[config.mk]
export PLATFORM = ihp-sg13g2
export DESIGN_NAME = d16_writeback_flat
export DESIGN_NICKNAME = d
export VERILOG_FILES = /design/src/rtl/d16_writeback_if.sv /design/src/rtl/d16_writeback.sv /design/src/flat_wrapper.sv
export SDC_FILE = /design/constraint.sdc
export NUM_CORES = 1
export LEC_CHECK = 0
export BUFFER_PORTS_ARGS = -buffer_cell sg13g2_buf_4
export CAP_MARGIN = 10
export CORE_ASPECT_RATIO = 0.9
export CORE_MARGIN = 25
export CORE_UTILIZATION = 61
export DETAILED_ROUTE_END_ITERATION = 6
export GPL_ROUTABILITY_DRIVEN = 0
export PLACE_DENSITY = 0.9
export SLEW_MARGIN = 20
export SYNTH_ARGS = -nofsm -noshare
export SYNTH_HDL_FRONTEND = slang
export SYNTH_SLANG_ARGS = --single-unit
[constraint.sdc]
create_clock -name sys_clk -period 3.6 [get_ports sys_clk]
set_clock_uncertainty 0.15 [all_clocks]
set_input_delay 0.36 -clock sys_clk [delete_from_list [all_inputs] [get_ports sys_clk]]
set_output_delay 0.36 -clock sys_clk [all_outputs]
set_load 0.03 [all_outputs]
[src/rtl/d16_writeback_if.sv]
// d16_writeback_if
//   Result and write-port bundle for the d16 writeback block.
//
//   Handshake (both result channels): a transfer happens in a cycle where
//   valid and ready are both high. The producer holds addr/data stable
//   while valid is high and ready is low. ready never depends on valid.
//
//   Signals:
//     alu_valid/alu_ready/alu_addr/alu_data : ALU result channel
//     mem_valid/mem_ready/mem_addr/mem_data : load result channel
//     w/addr_w/data                         : register file write port
//
//   Modports:
//     slave  : the writeback block (accepts results, drives write port)
//     master : the producers / register-file side
interface d16_writeback_if;
    logic        alu_valid;
    logic        alu_ready;
    logic [3:0]  alu_addr;
    logic [15:0] alu_data;

    logic        mem_valid;
    logic        mem_ready;
    logic [3:0]  mem_addr;
    logic [15:0] mem_data;

    logic        w;
    logic [3:0]  addr_w;
    logic [15:0] data;

    modport slave (
        input  alu_valid, alu_addr, alu_data,
        output alu_ready,
        input  mem_valid, mem_addr, mem_data,
        output mem_ready,
        output w, addr_w, data
    );

    modport master (
        output alu_valid, alu_addr, alu_data,
        input  alu_ready,
        output mem_valid, mem_addr, mem_data,
        input  mem_ready,
        input  w, addr_w, data
    );
endinterface

[src/rtl/d16_writeback.sv]
// d16_writeback
//   Writeback arbiter and pending-write scoreboard for the d16 core.
//   ALU results are queued in a DEPTH-entry FIFO; load results go straight
//   to the register-file write port. One write per cycle is issued, with
//   load results preferred except that after STARVE_MAX consecutive load
//   wins over a non-empty FIFO the FIFO head is given one slot.
//
//   Optional feature: define D16_WB_BYPASS_EN to let an ALU result skip the
//   FIFO (1-cycle latency) when the FIFO is empty, no load is offered and no
//   starvation slot is pending.
//
//   Ports:
//     sys_clk    : clock, rising edge
//     sys_rst    : synchronous active-low reset
//     iss_stb    : instruction with register destination issues
//     iss_addr   : its destination register
//     busy       : per-register pending-write flags (registered)
//     fifo_level : ALU FIFO occupancy (registered)
//     wb         : ALU/load result channels and register-file write port
module d16_writeback #(
    parameter int DEPTH      = 4,
    parameter int STARVE_MAX = 3
) (
    input  logic                     sys_clk,
    input  logic                     sys_rst,
    input  logic                     iss_stb,
    input  logic [3:0]               iss_addr,
    output logic [15:0]              busy,
    output logic [$clog2(DEPTH):0]   fifo_level,
    d16_writeback_if.slave           wb
);
    localparam int AW = $clog2(DEPTH);
    localparam int SW = (STARVE_MAX < 1) ? 1 : $clog2(STARVE_MAX + 1);

    // FIFO storage (no reset needed: validity is tracked by level)
    logic [15:0] fifo_data [DEPTH];
    logic [3:0]  fifo_addr [DEPTH];
    logic [AW-1:0] wr_ptr, rd_ptr;
    logic [AW:0]   level;
    logic [SW-1:0] starve_cnt;

    logic        w_q;
    logic [3:0]  addr_w_q;
    logic [15:0] data_q;
    logic [15:0] busy_q;

    logic fifo_empty, fifo_full, starve_slot;
    logic alu_fire, mem_fire, bypass, push, pop;
    logic        win_v;
    logic [3:0]  win_addr;
    logic [15:0] win_data;
    logic [SW-1:0] starve_nxt;
    logic [15:0] set_mask, clr_mask;

    assign fifo_empty  = (level == '0);
    assign fifo_full   = (level == (AW+1)'(DEPTH));
    // Counter reached its limit while ALU results wait: head gets this slot.
    assign starve_slot = !fifo_empty && (starve_cnt >= SW'(STARVE_MAX));

    // Readies come from registered state and reset only.
    assign wb.alu_ready = sys_rst && !fifo_full;
    assign wb.mem_ready = sys_rst && !starve_slot;

    assign alu_fire = wb.alu_valid && wb.alu_ready;
    assign mem_fire = wb.mem_valid && wb.mem_ready;

`ifdef D16_WB_BYPASS_EN
    // Empty FIFO implies no starvation slot, so that condition is covered.
    assign bypass = alu_fire && fifo_empty && !wb.mem_valid;
`else
    assign bypass = 1'b0;
`endif

    assign push = alu_fire && !bypass;
    // The head goes out whenever memory does not take the port; during a
    // starvation slot mem_ready is low so mem_fire is already 0.
    assign pop  = !fifo_empty && !mem_fire;

    always_comb begin
        win_v    = 1'b0;
        win_addr = addr_w_q;
        win_data = data_q;
        if (mem_fire) begin
            win_v    = 1'b1;
            win_addr = wb.mem_addr;
            win_data = wb.mem_data;
        end else if (pop) begin
            win_v    = 1'b1;
            win_addr = fifo_addr[rd_ptr];
            win_data = fifo_data[rd_ptr];
        end else if (bypass) begin
            win_v    = 1'b1;
            win_addr = wb.alu_addr;
            win_data = wb.alu_data;
        end
    end

    always_comb begin
        starve_nxt = starve_cnt;
        if (fifo_empty || pop)
            starve_nxt = '0;
        else if (mem_fire)
            starve_nxt = starve_cnt + SW'(1);
    end

    // Set wins over clear when both target the same register.
    always_comb begin
        set_mask = '0;
        clr_mask = '0;
        if (iss_stb) set_mask[iss_addr] = 1'b1;
        if (w_q)     clr_mask[addr_w_q] = 1'b1;
    end

    always_ff @(posedge sys_clk) begin
        if (push) begin
            fifo_data[wr_ptr] <= wb.alu_data;
            fifo_addr[wr_ptr] <= wb.alu_addr;
        end
    end

    always_ff @(posedge sys_clk) begin
        if (!sys_rst) begin
            wr_ptr     <= '0;
            rd_ptr     <= '0;
            level      <= '0;
            starve_cnt <= '0;
            w_q        <= 1'b0;
            addr_w_q   <= '0;
            data_q     <= '0;
            busy_q     <= '0;
        end else begin
            if (push) wr_ptr <= wr_ptr + AW'(1);
            if (pop)  rd_ptr <= rd_ptr + AW'(1);
            case ({push, pop})
                2'b10:   level <= level + (AW+1)'(1);
                2'b01:   level <= level - (AW+1)'(1);
                default: level <= level;
            endcase
            starve_cnt <= starve_nxt;
            w_q        <= win_v;
            addr_w_q   <= win_addr;
            data_q     <= win_data;
            busy_q     <= (busy_q & ~clr_mask) | set_mask;
        end
    end

    assign wb.w       = w_q;
    assign wb.addr_w  = addr_w_q;
    assign wb.data    = data_q;
    assign busy       = busy_q;
    assign fifo_level = level;
endmodule

[src/flat_wrapper.sv]
// flat-port wrapper written by rule: the top's interface ports become plain ports
module d16_writeback_flat 
#(
    parameter int DEPTH      = 4,
    parameter int STARVE_MAX = 3
)
  (sys_clk, sys_rst, iss_stb, iss_addr, busy, fifo_level, wb_alu_valid, wb_alu_addr, wb_alu_data, wb_alu_ready, wb_mem_valid, wb_mem_addr, wb_mem_data, wb_mem_ready, wb_w, wb_addr_w, wb_data);
  d16_writeback_if wb_i ();
  input  logic sys_clk;
  input  logic sys_rst;
  input  logic iss_stb;
  input  logic [3:0] iss_addr;
  output logic [15:0] busy;
  output logic [$clog2(DEPTH):0] fifo_level;
  input wire logic [$bits(wb_i.alu_valid)-1:0] wb_alu_valid;
  input wire logic [$bits(wb_i.alu_addr)-1:0] wb_alu_addr;
  input wire logic [$bits(wb_i.alu_data)-1:0] wb_alu_data;
  output wire logic [$bits(wb_i.alu_ready)-1:0] wb_alu_ready;
  input wire logic [$bits(wb_i.mem_valid)-1:0] wb_mem_valid;
  input wire logic [$bits(wb_i.mem_addr)-1:0] wb_mem_addr;
  input wire logic [$bits(wb_i.mem_data)-1:0] wb_mem_data;
  output wire logic [$bits(wb_i.mem_ready)-1:0] wb_mem_ready;
  output wire logic [$bits(wb_i.w)-1:0] wb_w;
  output wire logic [$bits(wb_i.addr_w)-1:0] wb_addr_w;
  output wire logic [$bits(wb_i.data)-1:0] wb_data;
  assign wb_i.alu_valid = wb_alu_valid;
  assign wb_i.alu_addr = wb_alu_addr;
  assign wb_i.alu_data = wb_alu_data;
  assign wb_alu_ready = wb_i.alu_ready;
  assign wb_i.mem_valid = wb_mem_valid;
  assign wb_i.mem_addr = wb_mem_addr;
  assign wb_i.mem_data = wb_mem_data;
  assign wb_mem_ready = wb_i.mem_ready;
  assign wb_w = wb_i.w;
  assign wb_addr_w = wb_i.addr_w;
  assign wb_data = wb_i.data;
  d16_writeback #(.DEPTH(DEPTH), .STARVE_MAX(STARVE_MAX)) u_core (.sys_clk(sys_clk), .sys_rst(sys_rst), .iss_stb(iss_stb), .iss_addr(iss_addr), .busy(busy), .fifo_level(fifo_level), .wb(wb_i));
endmodule
== After elaboration in Yosys (flattened, before gate mapping) ==
Memory sizes are Yosys's and may differ from the RTL's. A register that Yosys moved wholly into a read port is not among the register bits.
Index checks and enable logic that the tools add are counted.

* Output and inout port bits: 42
* Memories kept: 2
* Memory bits (writable): 80
* Register bits after elaboration: 46
* Logic and storage cells: 63
* Bits in read-only memories: 0
* Latch bits: 0
* Input bits: 49

{| class="wikitable"
|+ Memory list
! name !! depth !! bits a word !! read ports !! clocked after Yosys merged registers in !! wr ports !! line !! source
|-
| u_core.fifo_data || 4 || 16 || 1 || 1 || 1 || d16_writeback.sv:36 || <nowiki>logic [15:0] fifo_data [DEPTH];</nowiki>
|-
| u_core.fifo_addr || 4 || 4 || 1 || 1 || 1 || d16_writeback.sv:37 || <nowiki>logic [3:0] fifo_addr [DEPTH];</nowiki>
|}

* Shifts and indexed selects: 0
* Order comparisons: 5
* $mul: 0
* Equal/unequal tests: 3
* Muxes and demuxes: 19
* Div/mod/pow operators: 0
* Bitwise gates (word level): 4
* Reduce and logical (&&, ||, !) cells: 17
* Add/subtract/negate cells: 5

{| class="wikitable"
|+ Operators by type and width
! cell !! count
|-
| 16-bit 2-to-1 mux || 4
|-
| 16-bit bitwise AND || 1
|-
| 16-bit inverter || 1
|-
| 16-bit OR || 1
|-
| 4-bit by 5-bit less-than comparator with 1-bit output, second input constant || 2
|-
| 1-bit demux with 4-bit select || 2
|-
| 4-bit by 1-bit greater-or-equal comparator with 1-bit output, second input constant || 2
|-
| 1-bit logical AND || 8
|-
| 2-bit 2-to-1 mux || 4
|-
| 4-bit 2-to-1 mux || 2
|-
| 2-bit by 1-bit adder with 2-bit output, second input constant || 3
|-
| 1-bit 2-to-1 mux || 6
|-
| 3-bit case mux with 2 select lines || 1
|-
| 1-bit zero test || 4
|-
| 2-bit nonzero test || 2
|-
| 3-bit by 1-bit adder with 3-bit output, second input constant || 1
|-
| 3-bit == test, second input constant || 1
|-
| 3-bit zero test || 1
|-
| 3-bit by 1-bit subtractor with 3-bit output, second input constant || 1
|-
| 2-bit by 1-bit == test with 1-bit output, second input constant || 1
|-
| 2-bit == test, second input constant || 1
|-
| 2-bit greater-or-equal comparator, second input constant || 1
|-
| 2-bit OR reduction || 1
|-
| 1-bit logical OR || 1
|-
| 1-bit inverter || 1
|}

== Depth between registers and ports, before layout ==
Gate-level depths: netlist of run 1.

* Depth in word-level cells: 10
* Depth in mapped cells: 8
* Mapped depth without buffers: 4

== Least setup slack after synthesis of run 1 ==
OpenSTA, ideal clock, no wires.

* Path kind: register to output
* From: reg u_core.level[0], in the netlist u_core.fifo_level[0]
* To: out wb_mem_ready
* Stages on the path, launching flop included: 6
* Data arrival time: 0.932 ns
* Buffers on the path: 2
* Required time: 3.090 ns
* Slack: 2.158 ns
* Cell sequence: dfrbpq_1 -> buf_8 -> nor3_2 -> buf_1 -> o21ai_1 -> inv_1

* Longest elaborated chain between the ends: 5

{| class="wikitable"
|+ Ends and longest elaborated chain
! what !! line !! source
|-
| start: declaration || d16_writeback.sv:39 || <nowiki>logic [AW:0] level;</nowiki>
|-
| start signal: assignment || d16_writeback.sv:135 || <nowiki>2'b10: level <= level + (AW+1)'(1);</nowiki>
|-
| start signal: assignment || d16_writeback.sv:136 || <nowiki>2'b01: level <= level - (AW+1)'(1);</nowiki>
|-
| start signal: assignment || d16_writeback.sv:137 || <nowiki>default: level <= level;</nowiki>
|-
| 3-bit zero test || d16_writeback.sv:55 || <nowiki>assign fifo_empty = (level == '0);</nowiki>
|-
| 1-bit zero test || d16_writeback.sv:58 || <nowiki>assign starve_slot = !fifo_empty && (starve_cnt >= SW'(STARVE_MAX));</nowiki>
|-
| 1-bit logical AND || d16_writeback.sv:58 ||
|-
| 1-bit zero test || d16_writeback.sv:62 || <nowiki>assign wb.mem_ready = sys_rst && !starve_slot;</nowiki>
|-
| 1-bit logical AND || d16_writeback.sv:62 ||
|-
| end: declaration || flat_wrapper.sv:22 || <nowiki>output wire logic [$bits(wb_i.mem_ready)-1:0] wb_mem_ready;</nowiki>
|}

No other way between the ends.

==> results of run 1 <==
## area by class of cell
cell class,instances,area share
Inverter,10,0.00392
Tie cell,128,0.0648
Timing Repair Buffer,122,0.107
Clock buffer,49,0.105
Multi-Input combinational cell,296,0.282
Sequential cell,128,0.437
## state kept, by name, indices dropped and copies added, names as in the netlist, named ones only
register	flops
u_core.fifo_data	64
u_core.busy	16
u_core.fifo_addr	16
u_core.wb.data	16
u_core.wb.addr_w	4
u_core.fifo_level	3
u_core.rd_ptr	2
u_core.starve_cnt	2
u_core.wr_ptr	2
u_core.wb.w	1
## through the flow
stage | instance area, um^2 | cells | utilization | total power, W
2_1_floorplan | 11700 | 595 | - | 0.00283
3_3_place_gp | 12800 | 684 | 0.763 | 0.00302
3_5_place_dp | 12800 | 684 | 0.763 | 0.00305
4_1_cts | 14300 | 733 | 0.852 | 0.00493
5_1_grt | 14300 | 733 | 0.852 | 0.00509
6_report | 14300 | 733 | 0.852 | 0.00494
## placed cells by master, fill, tap and decap left out
cell type        count
sg13g2_dfrbpq_1    128
sg13g2_tiehi       128
sg13g2_buf_4        90
sg13g2_mux2_1       81
sg13g2_a21oi_1      58
sg13g2_o21ai_1      38
sg13g2_buf_8        33
sg13g2_buf_1        32
sg13g2_nand2_1      22
sg13g2_mux4_1       20
sg13g2_buf_16       16
sg13g2_and2_1       15
sg13g2_nand4_1      14
sg13g2_nor2_1       13
sg13g2_inv_1         9
sg13g2_nand3_1       4
sg13g2_nor2b_1       4
sg13g2_xnor2_1       4
sg13g2_a221oi_1      3
sg13g2_a22oi_1       3
sg13g2_nor2_2        2
sg13g2_a21oi_2       2
sg13g2_nand2b_1      2
sg13g2_and3_1        2
sg13g2_or2_1         2
sg13g2_nor3_1        2
sg13g2_nor3_2        1
sg13g2_inv_2         1
sg13g2_a21o_1        1
sg13g2_nand3b_1      1
sg13g2_or3_1         1
sg13g2_nand2_2       1
## worst max-delay path, cell delays in order (launching register included)
cell             delay (ns)
sg13g2_dfrbpq_1        0.41
sg13g2_buf_1           0.42
sg13g2_buf_1           0.43
sg13g2_mux4_1          0.34
sg13g2_nand2_1         0.07
sg13g2_a21oi_1         0.07
## report_power, final
group          total [W]  switching, W  internal [W]
Combinational   0.000680      0.000317      0.000363
Clock            0.00186      0.000547       0.00131
Sequential       0.00240      0.000133       0.00227
## worst min-delay path by stage
stage,end,slack [ns],depth (start not counted)
6_report,u_core.fifo_data[1][13],0.05,2
5_1_grt,u_core.fifo_data[2][13],0.003,2
4_1_cts,u_core.busy[14],0.03,3
3_5_place_dp,u_core.starve_cnt[0],0.14,1
3_3_place_gp,u_core.starve_cnt[0],0.14,1
2_1_floorplan,u_core.starve_cnt[0],0.13,1
## routing by layer
layer / GRT usage / share of wire / up-vias
Metal1: - / - / 2229
Metal2: 0.258 / 0.51 / 2240
Metal3: 0.150 / 0.43 / 233
Metal4: 0.00906 / 0.063 / 4
Metal5: 0 / 0.00049 / -
## cells in the mapped netlist (6+ instances only)
master	instances	area, um^2
sg13g2_o21ai_1	38	345
sg13g2_nand4_1	14	152
sg13g2_buf_1	13	94.3
sg13g2_dfrbpq_1	128	6270
sg13g2_inv_1	9	49.0
sg13g2_and2_1	15	136
sg13g2_buf_2	6	54.4
sg13g2_mux4_1	20	762
sg13g2_buf_4	10	145
sg13g2_mux2_1	81	1470
sg13g2_nor2_1	13	94.3
sg13g2_nand2_1	22	160
sg13g2_a21oi_1	58	526
## cell families after synthesis
kind of cell              Yosys count  synth area share
muxes                             101             0.207
AOI/OAI and AO/OA                 105            0.0918
other                               1          0.000674
and+or+nand+nor                    86            0.0714
xor gates and xnor gates            4           0.00539
buffers and inverters              43            0.0413
DFF                               128             0.582
==> flow_summary_export.csv, run 1 <==
group,metric,value,unit
setup_path,critical_path.endpoint,"u_core.wb.data[15]",
min_path,hold_class,"in -> reg",
cts,cts-buffers-inserted,49,
setup_path,critical_path_peak_fanout,8,
global_route,grt_overflow_total,0,
route,drt-total-wl,24.6,mm
timing,maxClockFrequency,492,MHz
finish,multi_input_area,4050,um^2
timing,grt_setup_unrepaired,"no",
finish,final_net_count,784,
die,fp.dieH,176,um
setup_path,timing.critical_path.required,3.69,ns
setup_path,critPathKind,"reg -> reg",
die,n_tap_cell,0,
finish,number_of_fill_cells,477,
finish,antenna_cells_inserted,0,
route,drtPass1Iterations,4,
yosys,ffs_latches_synth,128,
route,metal4_length,1.55,mm
cts,cts_post_setup_buffers_inserted,0,
die,design.die.area,33500,um^2
setup_path,r2r_end,"u_core.wb.data[15]",
cts,tritoncts,"done",
finish,area_delta_synth_final,33.2,%
run_status,status,"complete, but fails checks",
timing,pin_slew_with_the_least_headroom_to_its_limit,0.740,ns
cts,cts.reportedPaths.clkPinSlew,0.03,ns
cts,clock_path_buffers,3,
setup_path,critical_path_arrival,2.12,ns
cts,htree_levels,5,
setup_path,setup.worst_path.start_class,"register",
run_status,violations,"fanout limit",
yosys,synth_cell_types,32,
yosys,postSynthCellCount,468,
global_route,groute.usage.overall,0.101,
cts,cts_num_sinks,128,
route,drt-wirelength-per-cell,33.6,um
timing,final-hold-violation-count,0,
global_route,grt_start_max_net_pins,17,
timing,fin_ws,1.57,ns
timing,worst_slew_margin,0.705,
place,worst_slack_placed,1.61,ns
route,via_density_per_instance,6.42,
pwr,power_density,345,nW/um^2
global_route,grt_pass1_wl,37.7,mm
setup_path,reg2reg_depth,5,
route,detailroute.via_count,4706,
route,route.metal3.wl,10.5,mm
cts,cts_root_buffer,"sg13g2_buf_8",
route,dr.first_iter.drc_count,332,
cts,insertion_delay,0.37,ns
cts,cts_resized,0,
timing,final.min_clock_period,2.03,ns
place,hpwlAfterDp,16.7,mm
die,design.portCount,91,
job,maxCapViolCount,0,
timing,pins_over_their_fanout_limit,1,
yosys,yosys_most_used_dff,"sg13g2_dfrbpq_1",
die,dieWidth,190,um
setup_path,reg2reg_slack,1.57,ns
timing,number_of_max_slew_violations_in_the_final_report,0,
yosys,cell_area_after_synthesis,10800,um^2
die,floorplan.initialDensity,0.640,
cts,hold_buffers,0,
min_path,hp-start,"wb_alu_data[13]",
die,core-area,16800,um^2
pwr,cellLeakagePower,301,nW
route,drt.antenna.violating_nets,0,
timing,setup-tns-final,0,ns
route,metal2Wirelength,12.6,mm
setup_path,critPathCaptureType,"register",
finish,register_area,6270,um^2
yosys,yosysSeqAreaShare,0.582,
place,buffer_ports.inserted,90,
global_route,grt_pass1_vias,4905,
yosys,avgSynthCellArea,23.0,um^2
route,drc,0,
global_route,antenna_found_initial,0,
timing,fin_worst_hold_slack,0.0460,ns
timing,setup_viol,0,
die,placementRows,32,
pwr,power.ir.vdd_worst,3.51,mV
yosys,yosysWarnings,1,
finish,post_route_cells_drive_above_1_share,0.199,
timing,period_share,0.564,
No activity file was read; power rests on OpenSTA's default activity.
==> run 2: changes to the inputs <==
Settings changed: CORE_UTILIZATION 61 to 51, PLACE_DENSITY 0.9 to 0.8.
Clock period 3.6 ns to 1.85 ns, I/O delays scaled along.
==> run 2 against run 1 <==
  * The run still ends with fanout limit unresolved
  * Non-clock buffer count increased by 57
  * Largest power group unchanged
  * Maximum frequency increased by 26%
  * Wire length fell by 4.6%
  * Worst hold slack improved by 0.0026 ns
  * Critical endpoint is now u_core.wb.addr_w[1]
  * Sequential cell count is the same
  * Die area up 14%
  * Core utilization is 12 points lower
  * Global-route usage decreased by 1.8 points
==> flow_summary_export.csv, run 2 (same netlist as run 1, synthesis figures left out) <==
group,metric,value,unit
die,n_tap_cell,0,
setup_path,critPathKind,"reg -> reg",
min_path,hold_path_end,"u_core.wr_ptr[0]",
run_status,status,"complete, but fails checks",
finish,register_area,6270,um^2
setup_path,delay_of_the_slowest_cell_on_the_worst_path,0.39,ns
global_route,grt_pass1_wl,36.1,mm
cts,clock_path_buffers,3,
pwr,intPower,0.00774,W
global_route,grt_pass1_vias,4900,
finish,largest_register_ff_count,64,
timing,grt_setup_unrepaired,"no",
min_path,hold_class,"in -> reg",
min_path,hold-path-cell-count,4,
timing,pins_over_their_fanout_limit,1,
finish,area_delta_synth_final,41.6,%
timing,final.min_clock_period,1.61,ns
timing,setup-tns-final,0,ns
die,core-area,20800,um^2
route,via_density_per_instance,5.87,
place,hpwlAfterDp,16.4,mm
run_status,violations,"fanout limit",
setup_path,r2r_end,"u_core.wb.addr_w[1]",
timing,setup_viol,0,
route,drtPass1Iterations,4,
pwr,power.ir.vdd_worst,10.8,mV
die,dieWidth,203,um
pwr,switching_power,0.00186,W
setup_path,reg2reg_depth,6,
pwr,clkPwrFrac,0.373,
cts,htree_levels,5,
pwr,share_comb_of_total_power,0.143,
min_path,hp-start,"wb_alu_valid",
setup_path,critical_path_arrival,1.70,ns
route,drc,0,
cts,tritoncts,"done",
setup_path,timing.critical_path.required,1.94,ns
timing,pin_slew_with_the_least_headroom_to_its_limit,0.348,ns
pwr,cellLeakagePower,488,nW
setup_path,reg2reg_from,"u_core.starve_cnt[0]",
die,design.die.area,38200,um^2
die,fp.dieH,188,um
timing,number_of_max_slew_violations_in_the_final_report,0,
finish,top_register,"u_core.fifo_data",
timing,period_share,0.869,
finish,mostFrequentLayoutCells,"128 x sg13g2_dfrbpq_1, 128 x sg13g2_tiehi, 92 x sg13g2_buf_4, 81 x sg13g2_mux2_1, 58 x sg13g2_a21oi_1",
place,buffer_ports.inserted,90,
die,floorplan.initialDensity,0.519,
timing,worst_slew_margin,0.861,
global_route,grt_start_max_net_pins,17,
pwr,switching_share,0.194,
die,design.portCount,91,
job,maxCapViolCount,0,
timing,maxClockFrequency,622,MHz
cts,cts_root_buffer,"sg13g2_buf_8",
route,dr.first_iter.drc_count,264,
setup_path,timing.critical_path.cells,"nand2_1 > o21ai_1 > buf_1 > o21ai_1 > dlygate4sd3_1 > a21oi_1",
pwr,seq_power_share,0.484,
global_route,grt_overflow_total,0,
place,worst_slack_placed,0.380,ns
route,detailroute.via_count,4641,
setup_path,setup.worst_path.start_class,"register",
route,drt-total-wl,23.5,mm
route,drt.antenna.violating_nets,0,
cts,insertion_delay,0.37,ns
global_route,antenna_found_initial,0,
route,drt-wirelength-per-cell,29.8,um
setup_path,critical_path_peak_fanout,7,
global_route,groute.usage.overall,0.0832,
setup_path,critical-path-slowest-cell,"sg13g2_dlygate4sd3_1",
timing,final-hold-violation-count,0,
finish,number_of_fill_cells,833,
finish,post_route_cells_drive_above_1_share,0.199,
setup_path,critPathMostFrequentCell,"sg13g2_o21ai_1",
cts,cts-buffers-inserted,49,
die,placementRows,36,
finish,final_net_count,841,
setup_path,reg2reg_slack,0.24,ns
finish,multi_input_area,4050,um^2
pwr,power_density,630,nW/um^2
timing,fin_ws,0.243,ns
cts,cts.reportedPaths.clkPinSlew,0.02,ns
setup_path,critPathCaptureType,"register",
cts,cts_num_sinks,128,
finish,antenna_cells_inserted,0,
-- run 2: worst max-delay path: cells and delay by family (launching register included) --
kind / cells / cell delay (ns)
buffers and inverters: 2 / 0.55
AOI/OAI and AO/OA: 3 / 0.37
DFF: 1 / 0.22
and+or+nand+nor: 1 / 0.19
-- run 2: layout make-up --
class,count,area share
multi-input combinational,296,0.265
tie,128,0.0609
inverter,10,0.00369
clock buffer,49,0.0986
sequential,128,0.411
timing repair buffer,179,0.160
-- run 2: stage by stage --
stage | hold slack, ns | cells | power, W | area (um^2) | utilization
6_report | 0.0486 | 790 | 0.00960 | 15300 | 0.734
5_1_grt | 0.0477 | 790 | 0.00991 | 15300 | 0.734
4_1_cts | 0.0275 | 790 | 0.00959 | 15300 | 0.734
3_5_place_dp | 0.152 | 690 | 0.00594 | 12900 | 0.622
3_3_place_gp | 0.146 | 690 | 0.00590 | 12900 | 0.622
2_1_floorplan | 0.125 | 595 | 0.00551 | 11700 | -
-- run 2: worst max path at each step --
| stage | slack (ns) | to | start | depth (start not counted) |
|---|---|---|---|---|
| after detailed placement | 0.38 | u_core.wb.data[0] | u_core.starve_cnt[0] | 6 |
| final | 0.24 | u_core.wb.addr_w[1] | u_core.starve_cnt[0] | 6 |
| after floorplan | 0.54 | u_core.fifo_addr[1][0] | u_core.fifo_level[0] | 8 |
| after global placement | 0.38 | u_core.wb.data[10] | u_core.starve_cnt[0] | 6 |
| after CTS | 0.24 | wb_mem_ready | u_core.fifo_level[1] | 5 |
| after global routing | 0.15 | u_core.wb.addr_w[1] | u_core.starve_cnt[0] | 6 |
-- run 2: per-layer routing --
| metal | up-vias | track usage | routed length [um] |
|---|---|---|---|
| Metal5 | - | 0 | 18 |
| Metal4 | 3 | 0.00376 | 880 |
| Metal3 | 152 | 0.126 | 9900 |
| Metal2 | 2140 | 0.212 | 12700 |
| Metal1 | 2346 | - | - |
-- run 2: timing repair --
| item | CTS | global route |
|---|---|---|
| setup buffers | 0 | 0 |
| endpoints found under the hold margin | 118 | 0 |
| hold buffers | 51 | 0 |
| resized for setup | 0 | 0 |
-- run 2: power by group through the flow --
stage          Sequential (W)  Combinational (W)  Clock [W]
2_1_floorplan         0.00466           0.000855          0
3_3_place_gp          0.00466            0.00125          0
3_5_place_dp          0.00467            0.00127          0
4_1_cts               0.00465            0.00135    0.00359
5_1_grt               0.00469            0.00148    0.00374
6_report              0.00465            0.00137    0.00358
